==> config.mk <==
export PLATFORM = ihp-sg13g2
export DESIGN_NAME = uart_ns_rx
export DESIGN_NICKNAME = d
export VERILOG_FILES = /design/src/rtl/uart_defs.sv /design/src/rtl/uart_ns_rx_sync.sv /design/src/rtl/uart_ns_rx.sv
export SDC_FILE = /design/constraint.sdc
export NUM_CORES = 1
export LEC_CHECK = 0
export ABC_AREA = 1
export BUFFER_PORTS_ARGS = -buffer_cell sg13g2_buf_4
export CORE_UTILIZATION = 30
export DETAILED_ROUTE_END_ITERATION = 8
export HOLD_SLACK_MARGIN = 0.02
export PLACE_DENSITY_LB_ADDON = 0.15
export SLEW_MARGIN = 20
export SYNTH_ARGS = -nofsm -noshare
export SYNTH_HDL_FRONTEND = slang
export SYNTH_SLANG_ARGS = --single-unit
==> constraint.sdc <==
create_clock -name clk -period 1.6 [get_ports clk]
set_input_delay 0.24 -clock clk [delete_from_list [all_inputs] [get_ports clk]]
set_output_delay 0.24 -clock clk [all_outputs]
set_load 0.01 [all_outputs]
==> src/rtl/uart_defs.sv <==
// Shared UART definitions: frame/divisor widths and the receive-engine state encoding.
package uart_defs;

  localparam int UART_DATA_SIZE       = 8;
  localparam int UART_BAUD_DIV_SIZE   = 16;
  localparam int UART_RX_MIN_BAUD_DIV = 4;

  typedef enum logic [1:0] {
    UART_RX_IDLE,
    UART_RX_START,
    UART_RX_DATA,
    UART_RX_STOP
  } type_uart_rx_states_e;

  function automatic logic majority3(input logic [2:0] v);
    return (v[0] & v[1]) | (v[0] & v[2]) | (v[1] & v[2]);
  endfunction

endpackage

==> src/rtl/uart_ns_rx_sync.sv <==
// Two-flop synchronizer and falling-edge detect for the UART rx pin.
// With UART_RX_MAJORITY_EN defined, sample_bit_o is a 2-of-3 vote over the last three synchronized samples.
module uart_ns_rx_sync
  import uart_defs::*;
(
  input  logic clk,
  input  logic rst,
  input  logic rx_pin_i,
  output logic fall_edge_o,
  output logic sample_bit_o
);

  logic rxMeta_q;
  logic rxSync_q;
  logic rxPrev_q;

  // Flops preset high so an idle line never looks like a start edge out of reset.
  always_ff @(posedge clk) begin
    if (rst) begin
      rxMeta_q <= 1'b1;
      rxSync_q <= 1'b1;
      rxPrev_q <= 1'b1;
    end else begin
      rxMeta_q <= rx_pin_i;
      rxSync_q <= rxMeta_q;
      rxPrev_q <= rxSync_q;
    end
  end

  assign fall_edge_o = rxPrev_q & ~rxSync_q;

`ifdef UART_RX_MAJORITY_EN
  logic rxPrev2_q;

  always_ff @(posedge clk) begin
    if (rst) begin
      rxPrev2_q <= 1'b1;
    end else begin
      rxPrev2_q <= rxPrev_q;
    end
  end

  assign sample_bit_o = majority3({rxPrev2_q, rxPrev_q, rxSync_q});
`else
  assign sample_bit_o = rxSync_q;
`endif

endmodule

==> src/rtl/uart_ns_rx.sv <==
// UART receive engine: 8N1/8N2 frame recovery into a single-entry valid/ready holding register.
// Optional UART_RX_MAJORITY_EN enables 2-of-3 majority sampling inside uart_ns_rx_sync.
module uart_ns_rx
  import uart_defs::*;
(
  input  logic                          clk,
  input  logic                          rst,
  input  logic                          rx_pin_i,
  input  logic [UART_BAUD_DIV_SIZE-1:0] baud_div_i,
  input  logic                          two_stop_bits,
  input  logic                          ready_i,
  output logic [UART_DATA_SIZE-1:0]     rx_data_o,
  output logic                          valid_o,
  output logic                          frame_err_o,
  output logic                          overrun_o,
  output logic                          busy_o
);

  localparam int IDX_W = $clog2(UART_DATA_SIZE);

  type_uart_rx_states_e state_q, state_d;
  logic [UART_BAUD_DIV_SIZE-1:0] sampleCount_q, sampleCount_d;
  logic [UART_BAUD_DIV_SIZE-1:0] divLatch_q, divLatch_d;
  logic [IDX_W-1:0]              bitIdx_q, bitIdx_d;
  logic                          stopIdx_q, stopIdx_d;
  logic                          twoStop_q, twoStop_d;
  logic                          errAcc_q, errAcc_d;
  logic [UART_DATA_SIZE-1:0]     shift_q, shift_d;
  logic [UART_DATA_SIZE-1:0]     rxData_q, rxData_d;
  logic                          valid_q, valid_d;
  logic                          frameErr_q, frameErr_d;
  logic                          overrun_q, overrun_d;

  logic                          fallEdge;
  logic                          sampleBit;
  logic                          samplePoint;
  logic                          complete;
  logic                          completeErr;
  logic [UART_BAUD_DIV_SIZE-1:0] effDiv;

  uart_ns_rx_sync uSync (
    .clk          (clk),
    .rst          (rst),
    .rx_pin_i     (rx_pin_i),
    .fall_edge_o  (fallEdge),
    .sample_bit_o (sampleBit)
  );

  // Divisors below the legal minimum are clamped so the half-bit load never reaches zero.
  assign effDiv = (baud_div_i < UART_BAUD_DIV_SIZE'(UART_RX_MIN_BAUD_DIV)) ?
                  UART_BAUD_DIV_SIZE'(UART_RX_MIN_BAUD_DIV) : baud_div_i;
  assign samplePoint = (sampleCount_q == UART_BAUD_DIV_SIZE'(1));

  always_comb begin
    state_d       = state_q;
    sampleCount_d = sampleCount_q;
    divLatch_d    = divLatch_q;
    bitIdx_d      = bitIdx_q;
    stopIdx_d     = stopIdx_q;
    twoStop_d     = twoStop_q;
    errAcc_d      = errAcc_q;
    shift_d       = shift_q;
    rxData_d      = rxData_q;
    valid_d       = valid_q;
    frameErr_d    = frameErr_q;
    overrun_d     = 1'b0;
    complete      = 1'b0;
    completeErr   = 1'b0;

    if (valid_q && ready_i) begin
      valid_d = 1'b0;
    end

    if (state_q != UART_RX_IDLE) begin
      sampleCount_d = samplePoint ? divLatch_q : sampleCount_q - UART_BAUD_DIV_SIZE'(1);
    end

    unique case (state_q)
      UART_RX_IDLE: begin
        if (fallEdge) begin
          divLatch_d    = effDiv;
          twoStop_d     = two_stop_bits;
          sampleCount_d = effDiv >> 1;
          errAcc_d      = 1'b0;
          state_d       = UART_RX_START;
        end
      end
      UART_RX_START: begin
        if (samplePoint) begin
          if (sampleBit) begin
            state_d = UART_RX_IDLE;
          end else begin
            bitIdx_d = '0;
            state_d  = UART_RX_DATA;
          end
        end
      end
      UART_RX_DATA: begin
        if (samplePoint) begin
          shift_d = {sampleBit, shift_q[UART_DATA_SIZE-1:1]};
          if (bitIdx_q == IDX_W'(UART_DATA_SIZE - 1)) begin
            stopIdx_d = 1'b0;
            state_d   = UART_RX_STOP;
          end else begin
            bitIdx_d = bitIdx_q + IDX_W'(1);
          end
        end
      end
      UART_RX_STOP: begin
        if (samplePoint) begin
          if (!sampleBit) begin
            errAcc_d = 1'b1;
          end
          if (!twoStop_q || stopIdx_q) begin
            complete    = 1'b1;
            completeErr = errAcc_q | ~sampleBit;
            state_d     = UART_RX_IDLE;
          end else begin
            stopIdx_d = 1'b1;
          end
        end
      end
      default: state_d = UART_RX_IDLE;
    endcase

    // A consumer taking the old byte in the completion cycle frees the slot for the new one.
    if (complete) begin
      if (!valid_q || ready_i) begin
        rxData_d   = shift_q;
        frameErr_d = completeErr;
        valid_d    = 1'b1;
      end else begin
        overrun_d = 1'b1;
      end
    end
  end

  always_ff @(posedge clk) begin
    if (rst) begin
      state_q       <= UART_RX_IDLE;
      sampleCount_q <= '0;
      divLatch_q    <= '0;
      bitIdx_q      <= '0;
      stopIdx_q     <= 1'b0;
      twoStop_q     <= 1'b0;
      errAcc_q      <= 1'b0;
      shift_q       <= '0;
      rxData_q      <= '0;
      valid_q       <= 1'b0;
      frameErr_q    <= 1'b0;
      overrun_q     <= 1'b0;
    end else begin
      state_q       <= state_d;
      sampleCount_q <= sampleCount_d;
      divLatch_q    <= divLatch_d;
      bitIdx_q      <= bitIdx_d;
      stopIdx_q     <= stopIdx_d;
      twoStop_q     <= twoStop_d;
      errAcc_q      <= errAcc_d;
      shift_q       <= shift_d;
      rxData_q      <= rxData_d;
      valid_q       <= valid_d;
      frameErr_q    <= frameErr_d;
      overrun_q     <= overrun_d;
    end
  end

  assign rx_data_o   = rxData_q;
  assign valid_o     = valid_q;
  assign frame_err_o = frameErr_q;
  assign overrun_o   = overrun_q;
  assign busy_o      = (state_q != UART_RX_IDLE);

endmodule

After elaboration in Yosys (flattened, before gate mapping)
Index checks and enable logic that the tools add are counted.

storage, ports and cells
  register bits = 62
  word-level logic and storage cells = 92
  output and inout bits = 12
  bits of input ports = 21

operators by class
  bitwise gates (word level) = 4
  $lt $le $gt $ge = 1
  multiplexer cells = 37
  add/subtract/negate cells = 2
  eq/ne operators = 15
  reductions and logical operators = 18

operators by type and width
  operator               count
  $mux 16                5
  $ne 2x2->1 const B     10
  $mux 1                 17
  $eq 16x1->1 const B    1
  $lt 16x3->1 const B    1
  $sub 16x1->16 const B  1
  $mux 2                 7
  $mux 3                 4
  $reduce_and 5->1       2
  $pmux 2 s4             1
  $reduce_bool 2->1      4
  $pmux 3 s2             1
  $reduce_and 2->1       3
  $reduce_and 6->1       1
  $eq 2x2->1 const B     2
  $pmux 1 s2             2
  $reduce_and 4->1       1
  $add 3x1->3 const B    1
  $eq 3x3->1 const B     1
  $eq 2x1->1 const B     1
  $logic_not 1->1        2
  $logic_not 2->1        1
  $logic_or 1x1->1       2
  $not 1->1              2
  4 further kinds        4

Logic depth before layout (Yosys ltp)
Gate-level depths: netlist (run 1).

  word-level depth = 7
  depth in mapped cells = 11
  mapped depth without buffers = 10

Modules after synthesis
Synthesis (run 1) repeated with hierarchy kept, for this count alone.

second synthesis, totals
  cells, all modules = 399
  area total of the unflattened synthesis = 5762.5 um2

modules (own cells, without submodules)
  module           area an instance (um2)  sequential area each (um2)  times used  cells each
  uart_ns_rx       5526.7                  2890.3                      1           386
  uart_ns_rx_sync  235.9                   147.0                       1           13

Worst setup path before layout (run 1)
No wires, ideal clock.

  kind = register -> register
  start point = register sampleCount_q[4]
  end point = register rxData_q[0] (netlist: rx_data_o[0])
  path buffers = 1
  data required time = 1.473 ns
  path slack = 0.527 ns
  cell stages (with the launch flop) = 11
  arrival time = 0.946 ns
  period minus slack after synthesis = 1.073 ns
  library setup time = 0.127 ns
  cell sequence = dfrbpq_1 -> nor2_2 -> nand3_1 -> nor2_2 -> nand2_2 -> inv_4 -> nand3_1 -> buf_4 -> inv_8 -> nor2_2 -> nor3_2

between the ends
  longest elaborated chain between the ends = 4

ends and longest elaborated chain
  what                               RTL line           source
  start: declaration                 uart_ns_rx.sv:22   logic [UART_BAUD_DIV_SIZE-1:0] sampleCount_q, sampleCount_d;
  start signal: assignment           uart_ns_rx.sv:154  sampleCount_q <= sampleCount_d;
  $eq 16x1->1                        uart_ns_rx.sv:52   assign samplePoint = (sampleCount_q == UART_BAUD_DIV_SIZE'(1));
  $mux 1                             uart_ns_rx.sv:110  if (samplePoint) begin
  $mux 1                             uart_ns_rx.sv:78   unique case (state_q)
  $reduce_and 2->1 (no source line)  -
  end signal: assignment             uart_ns_rx.sv:161  rxData_q <= rxData_d;
  end: declaration                   uart_ns_rx.sv:29   logic [UART_DATA_SIZE-1:0] rxData_q, rxData_d;

Every way passes these cells.
A chain may end at the register's enable or synchronous reset.

Worst setup path after layout (run 1)
  start point = register sampleCount_q[0]
  end point = register rxData_q[6] (netlist: rx_data_o[6])

The elaborated chain is that of the path after synthesis.

==> results.txt, run 1 <==
final number of hold-violating endpoints = 0
starting density of the core = 0.309
Core ar. = 18900 µm²
ant diodes = 0
nets = 544
Via density = 5.22
routability congestion estimate = 0.474
Tmin final = 1390 ps
Placed Cells = 504
worst clock skew = 13.0 ps
Final Setup Violations = 0
max_cap viols = 0
maximum VDD drop = 26200 µV
post-CTS sizing = 0
RSZ-0062 raised after global routing = no
crit share post-route = 0.868
Die Y-Extent = 175 µm
initial antenna violation count = 0
crit-path max FO = 5
sequential area share after synthesis = 0.519
Clock Root Buffer = buf_8
die width = 175 µm
remaining antenna violation count = 0
Critical Path RT = 1770 ps
Synth Flop Type = dfrbpq_1
pwr/cell area = 777 nW/µm²
largest stage delay on the critical path = 230 ps
cts hold-fix bufs = 0
routed wl Metal3 = 5.43 mm
CTS clock-pin slew for the worst setup and hold paths = 30 ps
fin cells = 523
vias = 2731
synthesized area = 5850 µm²
Max Slew Vio Count = 0
CP Capture Type = flip-flop
R2R setup slack = 210 ps
area delta synth->final = 30.6%
aggregate global-route resource usage = 0.0533
cell taking the most area after synthesis = dfrbpq_1
global route overflow = 0
Tightest Pin Transition = 261 ps
max-fanout violation count = 1
First-pass DRT Iterations = 4
fillcell total = 1225
HPWL after detailed placement = 8.86 mm
drt drc = 0
CTS tree = built
fraction of layout cells with a size suffix above 1 = 0.159
clock power share = 0.350
setup TNS = 0 ps
first-pass GRT wire length = 18.2 mm
critical path arrival = 1560 ps
library cells used by synthesis = 27
Clk Latency, worst-skew pair = 290 ps
Ys Warns = 1
status = finished with violations
Internal = 4430 µW
CTS buffer count = 17
failing checks = max-fanout violations
Max-slew headroom = 0.896
leakage = 0.745 µW
tap cells = 0
synthesized flop and latch total = 62
CP startpoint kind = flip-flop
Psw = 1500 µW
worst path cell trace = inv_1, nor2_1, nand3_1, nor2_1, nand2_2, inv_4, nand3_1, inv_8, buf_1, nor2_2, nor3_2
Synth area leaders = dfrbpq_1 (52%), a21oi_1 (8.8%), nand2_1 (8.3%)
combinational power share = 0.227
Crit-path slowest cell = nand3_1
Setup CP Type = reg -> reg
CTS max path bufs = 2
DR iter-0 viols = 111
Net Sw Frac = 0.253
detailed-route wire length = 11.2 mm
Metal2 WL = 5.69 mm
Max Used Layer = Metal4
Die Footprint = 30500 µm²
Clock Sinks = 62
Critical path buffers and inverters = 4
I/O pin cnt = 33
FMAX = 720 MHz
pin count of the biggest net entering global routing = 17
drt wl/cell = 21.4 µm
vias in the first global route = 2977
Post-CTS Setup Bufs = 0
share of power burned in registers = 0.423
htree depth = 4
Min-Delay Path Class = in -> reg
num rows = 36
Yosys top cell area share = 0.519
port bufs = 32
Metal4 WL = 81 µm
Synth Instances = 394
delay-heaviest family, CP = simple AND/OR/NAND/NOR gates
mean area per synthesized cell = 14.8 µm²
## metrics by stage
stage,utilization,power [µW],instance area [µm²],hold WS (ps),setup WS (ps)
2_1_floorplan,-,3470,6290,253,527
3_3_place_gp,0.363,3870,6880,258,243
3_5_place_dp,0.363,3870,6880,256,212
4_1_cts,0.403,5970,7640,101,194
5_1_grt,0.403,6260,7640,104,100
6_report,0.403,5940,7640,115,211
## layout by cell type, fill, tap and decap left out, types with 3 or more instances in the layout
master	netlist	layout
tiehi	1	62
nand2b_1	6	6
buf_4	2	32
nand3b_1	4	4
nor3_2	9	9
nor3_1	8	8
buf_16	0	16
buf_1	9	28
nor2_2	13	13
nor4_1	3	3
a21oi_1	57	57
nand2_1	67	67
nand2_2	5	5
nand3_1	18	18
dfrbpq_1	62	62
nor2b_1	14	14
o21ai_1	20	20
nor2_1	50	50
inv_1	34	36
## cells in the mapped netlist, types with 3 or more instances
| cell type | count |
|---|---|
| nand2_1 | 67 |
| dfrbpq_1 | 62 |
| a21oi_1 | 57 |
| nor2_1 | 50 |
| inv_1 | 34 |
| o21ai_1 | 20 |
| nand3_1 | 18 |
| nor2b_1 | 14 |
| nor2_2 | 13 |
| buf_1 | 9 |
| nor3_2 | 9 |
| nor3_1 | 8 |
| nand2b_1 | 6 |
| nand2_2 | 5 |
| nand3b_1 | 4 |
| nor4_1 | 3 |
## state kept, by name, summed over array words and instances (netlist names)
| register | count |
|---|---|
| divLatch_q | 16 |
| sampleCount_q | 16 |
| rx_data_o | 8 |
| shift_q | 8 |
| bitIdx_q | 3 |
| state_q | 2 |
| errAcc_q | 1 |
| frame_err_o | 1 |
| overrun_o | 1 |
| stopIdx_q | 1 |
| twoStop_q | 1 |
| uSync.rxMeta_q | 1 |
| uSync.rxPrev_q | 1 |
| uSync.sample_bit_o | 1 |
| valid_o | 1 |
## cells by family (layout without fill, tap and decap cells)
group,after synthesis,count (layout),synth area share
AO/OA/AOI/OAI,78,78,0.122
buffers and inverters,50,118,0.0568
flip-flops,62,62,0.519
other,1,62,0.00124
AND/OR/NAND/NOR,203,203,0.301
## worst paths after layout
check             cells after the start             start            endpoint
setup / recovery                     11  sampleCount_q[0]        rx_data_o[6]
hold / removal                        2          rx_pin_i      uSync.rxMeta_q
setup reg to reg                     11  sampleCount_q[0]        rx_data_o[6]
hold reg to reg                       1    uSync.rxMeta_q  uSync.sample_bit_o
## area by class of cell
type                            count  area, µm²  share of cell area
Clock buffer                       17        749              0.0981
Clock inverter                      2       10.9             0.00142
Inverter                           38        229              0.0299
Multi-Input combinational cell    281       2470               0.324
Sequential cell                    62       3040               0.398
Tie cell                           62        450              0.0589
Timing Repair Buffer               61        691              0.0905
## routing by layer
layer	global-route usage	vias up
Metal5	0	-
Metal2	0.127	1187
Metal3	0.0898	21
Metal4	0	0
Metal1	-	1523
## power by group through the flow
stage	Combinational (µW)	Sequential, µW	Clock (µW)
final	1350	2510	2080
after global placement	1350	2520	0
after detailed placement	1340	2530	0
after global routing	1550	2530	2180
after CTS	1350	2510	2110
after floorplan	967	2500	0
No activity file was read; power rests on OpenSTA's default activity.
==> run 2: changes to the inputs <==
--- a/config.mk
+++ b/config.mk
@@ -7,6 +7,8 @@
 export LEC_CHECK = 0
 export ABC_AREA = 1
 export BUFFER_PORTS_ARGS = -buffer_cell sg13g2_buf_4
+export CELL_PAD_IN_SITES_DETAIL_PLACEMENT = 0
+export CELL_PAD_IN_SITES_GLOBAL_PLACEMENT = 2
 export CORE_UTILIZATION = 30
 export DETAILED_ROUTE_END_ITERATION = 8
 export HOLD_SLACK_MARGIN = 0.02
==> run 2 against run 1 <==
The run still ends with max-fanout violations unresolved. First-iteration DRC count is 22% lower. Utilization is 0.15 points lower. Sequential cell count stayed put. Global-route usage is 0.18 points higher. Maximum frequency is 1.2% lower. Hold slack worse by 8.6 ps. Clock power hardly changed. Wire length is 2.6% higher. Critical path type unchanged. Largest cell class unchanged. Largest power group unchanged. Highest routed layer is now Metal5.
==> results.txt, run 2 (synthesis results as in run 1) <==
status = finished with violations (unchanged)
failing checks = max-fanout violations (unchanged)
most common cell after layout, fill and taps aside = nand2_1 (unchanged)
Top Registers = divLatch_q x16, sampleCount_q x16 (unchanged)
R2R Path Start = sampleCount_q[5] (was sampleCount_q[0])
drt wl/cell = 22.1 µm (was 21.4 µm)
FMAX = 712 MHz (was 720 MHz)
Via density = 5.19 (was 5.22)
max-fanout violation count = 1 (unchanged)
combinational power share = 0.226 (was 0.227)
Psw = 1500 µW (about the same)
final number of hold-violating endpoints = 0 (unchanged)
leakage = 0.744 µW (was 0.745 µW)
Setup CP Type = reg -> reg (unchanged)
remaining antenna violation count = 0 (unchanged)
crit-path max FO = 6 (was 5)
detailed-route wire length = 11.5 mm (was 11.2 mm)
largest stage delay on the critical path = 230 ps (about the same)
crit share post-route = 0.878 (was 0.868)
Critical path buffers and inverters = 3 (was 4)
setup TNS = 0 ps (unchanged)
commonest non-fill, non-tap cells in the layout = nand2_1 (67), dfrbpq_1 (62), tiehi (62) (unchanged)
cts hold-fix bufs = 0 (unchanged)
maximum VDD drop = 5670 µV (was 26200 µV)
num rows = 36 (unchanged)
vias in the first global route = 2918 (was 2977)
I/O pin cnt = 33 (unchanged)
CP Capture Type = flip-flop (unchanged)
Die Y-Extent = 175 µm (unchanged)
die width = 175 µm (unchanged)
Post-CTS Setup Bufs = 0 (unchanged)
drt drc = 0 (unchanged)
Tmin final = 1400 ps (was 1390 ps)
First-pass DRT Iterations = 4 (unchanged)
HPWL after detailed placement = 9.09 mm (was 8.86 mm)
Crit-path slowest cell = nand3_1 (unchanged)
Max Slew Vio Count = 0 (unchanged)
Hold Path Sink = uSync.rxMeta_q (unchanged)
initial antenna violation count = 0 (unchanged)
R2R setup slack = 200 ps (was 210 ps)
ant diodes = 0 (unchanged)
fraction of layout cells with a size suffix above 1 = 0.159 (about the same)
critical path arrival = 1570 ps (was 1560 ps)
CP startpoint kind = flip-flop (unchanged)
Clock Sinks = 62 (unchanged)
Die Footprint = 30500 µm² (unchanged)
pwr/cell area = 779 nW/µm² (was 777 nW/µm²)
CTS max path bufs = 2 (unchanged)
FF-to-FF path depth = 10 (was 11)
WHS Path Cells = 2 (unchanged)
vias = 2702 (was 2731)
share of power burned in registers = 0.424 (was 0.423)
CTS tree = built (unchanged)
pin count of the biggest net entering global routing = 17 (unchanged)
delay-heaviest family, CP = simple AND/OR/NAND/NOR gates (unchanged)
Internal = 4430 µW (about the same)
post-CTS sizing = 0 (unchanged)
Critical Path Most Common Cell = nor2_2
Worst R2R End = rx_data_o[1] (was rx_data_o[6])
fillcell total = 1224 (was 1225)
worst path cell trace = nor2_2, nand3_1, nor2_2, nand2_2, inv_4, nand3_1, inv_8, buf_1, nor2_2, nor3_2 (was inv_1, nor2_1, nand3_1, nor2_1, nand2_2, inv_4, nand3_1, inv_8, buf_1, nor2_2, nor3_2)
area delta synth->final = 30.1% (was 30.6%)
Post-DP Area = 6850 µm² (was 6880 µm²)
Clock Root Buffer = buf_8 (unchanged)
RSZ-0062 raised after global routing = no (unchanged)
htree depth = 4 (unchanged)
worst clock skew = 2.96 ps (was 13.0 ps)
Critical Path Stages = 10 (was 11)
Max-slew headroom = 0.890 (was 0.896)
Final Setup Violations = 0 (unchanged)
Critical Path RT = 1760 ps (was 1770 ps)
Clk Latency, worst-skew pair = 290 ps (about the same)
global route overflow = 0 (unchanged)
nets = 542 (was 544)
fin area = 7610 µm² (was 7640 µm²)
DR iter-0 viols = 87 (was 111)
Net Sw Frac = 0.253 (about the same)
max_cap viols = 0 (unchanged)
port bufs = 32 (unchanged)
first-pass GRT wire length = 18.7 mm (was 18.2 mm)
Critical path origin = sampleCount_q[5] (was sampleCount_q[0])
starting density of the core = 0.309 (unchanged)
routability congestion estimate = 0.485 (was 0.474)
aggregate global-route resource usage = 0.0550 (was 0.0533)
Min-Delay Path Class = in -> reg (unchanged)
Tightest Pin Transition = 276 ps (was 261 ps)
clock power share = 0.350 (about the same)
min-delay src = rx_pin_i (unchanged)
tap cells = 0 (unchanged)
Core ar. = 18900 µm² (unchanged)
CTS clock-pin slew for the worst setup and hold paths = 30 ps (about the same)
CTS buffer count = 17 (unchanged)
-- run 2: changes by cell type in the layout (fill, tap and decap cells not counted) --
cell   delta
buf_1     -2
buf_8     -1
buf_2     +1
-- run 2: worst max path at each step --
stage | slack [ps] | endpoint
after floorplan | 530 | rx_data_o[0]
after global placement | 200 | rx_data_o[4]
after detailed placement | 190 | rx_data_o[3]
after CTS | 180 | rx_data_o[3]
after global routing | 60 | sampleCount_q[15]
final | 200 | rx_data_o[1]
-- run 2: area by class of cell --
type	instances	area [µm²]	area share
sequential	62	3040	0.399
multi-input combinational	281	2470	0.325
clock buffer	17	749	0.0985
timing repair buffer	59	662	0.0870
tie	62	450	0.0591
inverter	38	229	0.0300
clock inverter	2	10.9	0.00143
-- run 2: per-layer routing --
| metal | vias to the layer above | track usage | routed length (µm) |
|---|---|---|---|
| Metal3 | 14 | 0.0965 | 5630 |
| Metal4 | 2 | 0 | 30 |
| Metal2 | 1166 | 0.127 | 5820 |
| Metal5 | - | 0 | 7 |
| Metal1 | 1520 | - | - |
-- run 2: metrics by stage --
step,utilization,total power [µW],cells,hold WS (ps),worst slack [ps]
finish,0.402,5930,521,106,195
global route,0.402,6250,521,90.7,58.6
CTS,0.402,5980,521,95.1,176
detailed placement,0.362,3890,502,259,189
global placement,0.362,3900,502,259,202
floorplan,-,3470,455,253,527
-- run 2: power by group through the flow --
stage                     Clock, µW  Combinational [µW]  Sequential, µW
after floorplan                   0                 967            2500
after global placement            0                1370            2530
final                          2070                1340            2510
after detailed placement          0                1350            2530
after global routing           2170                1550            2530
after CTS                      2100                1360            2510
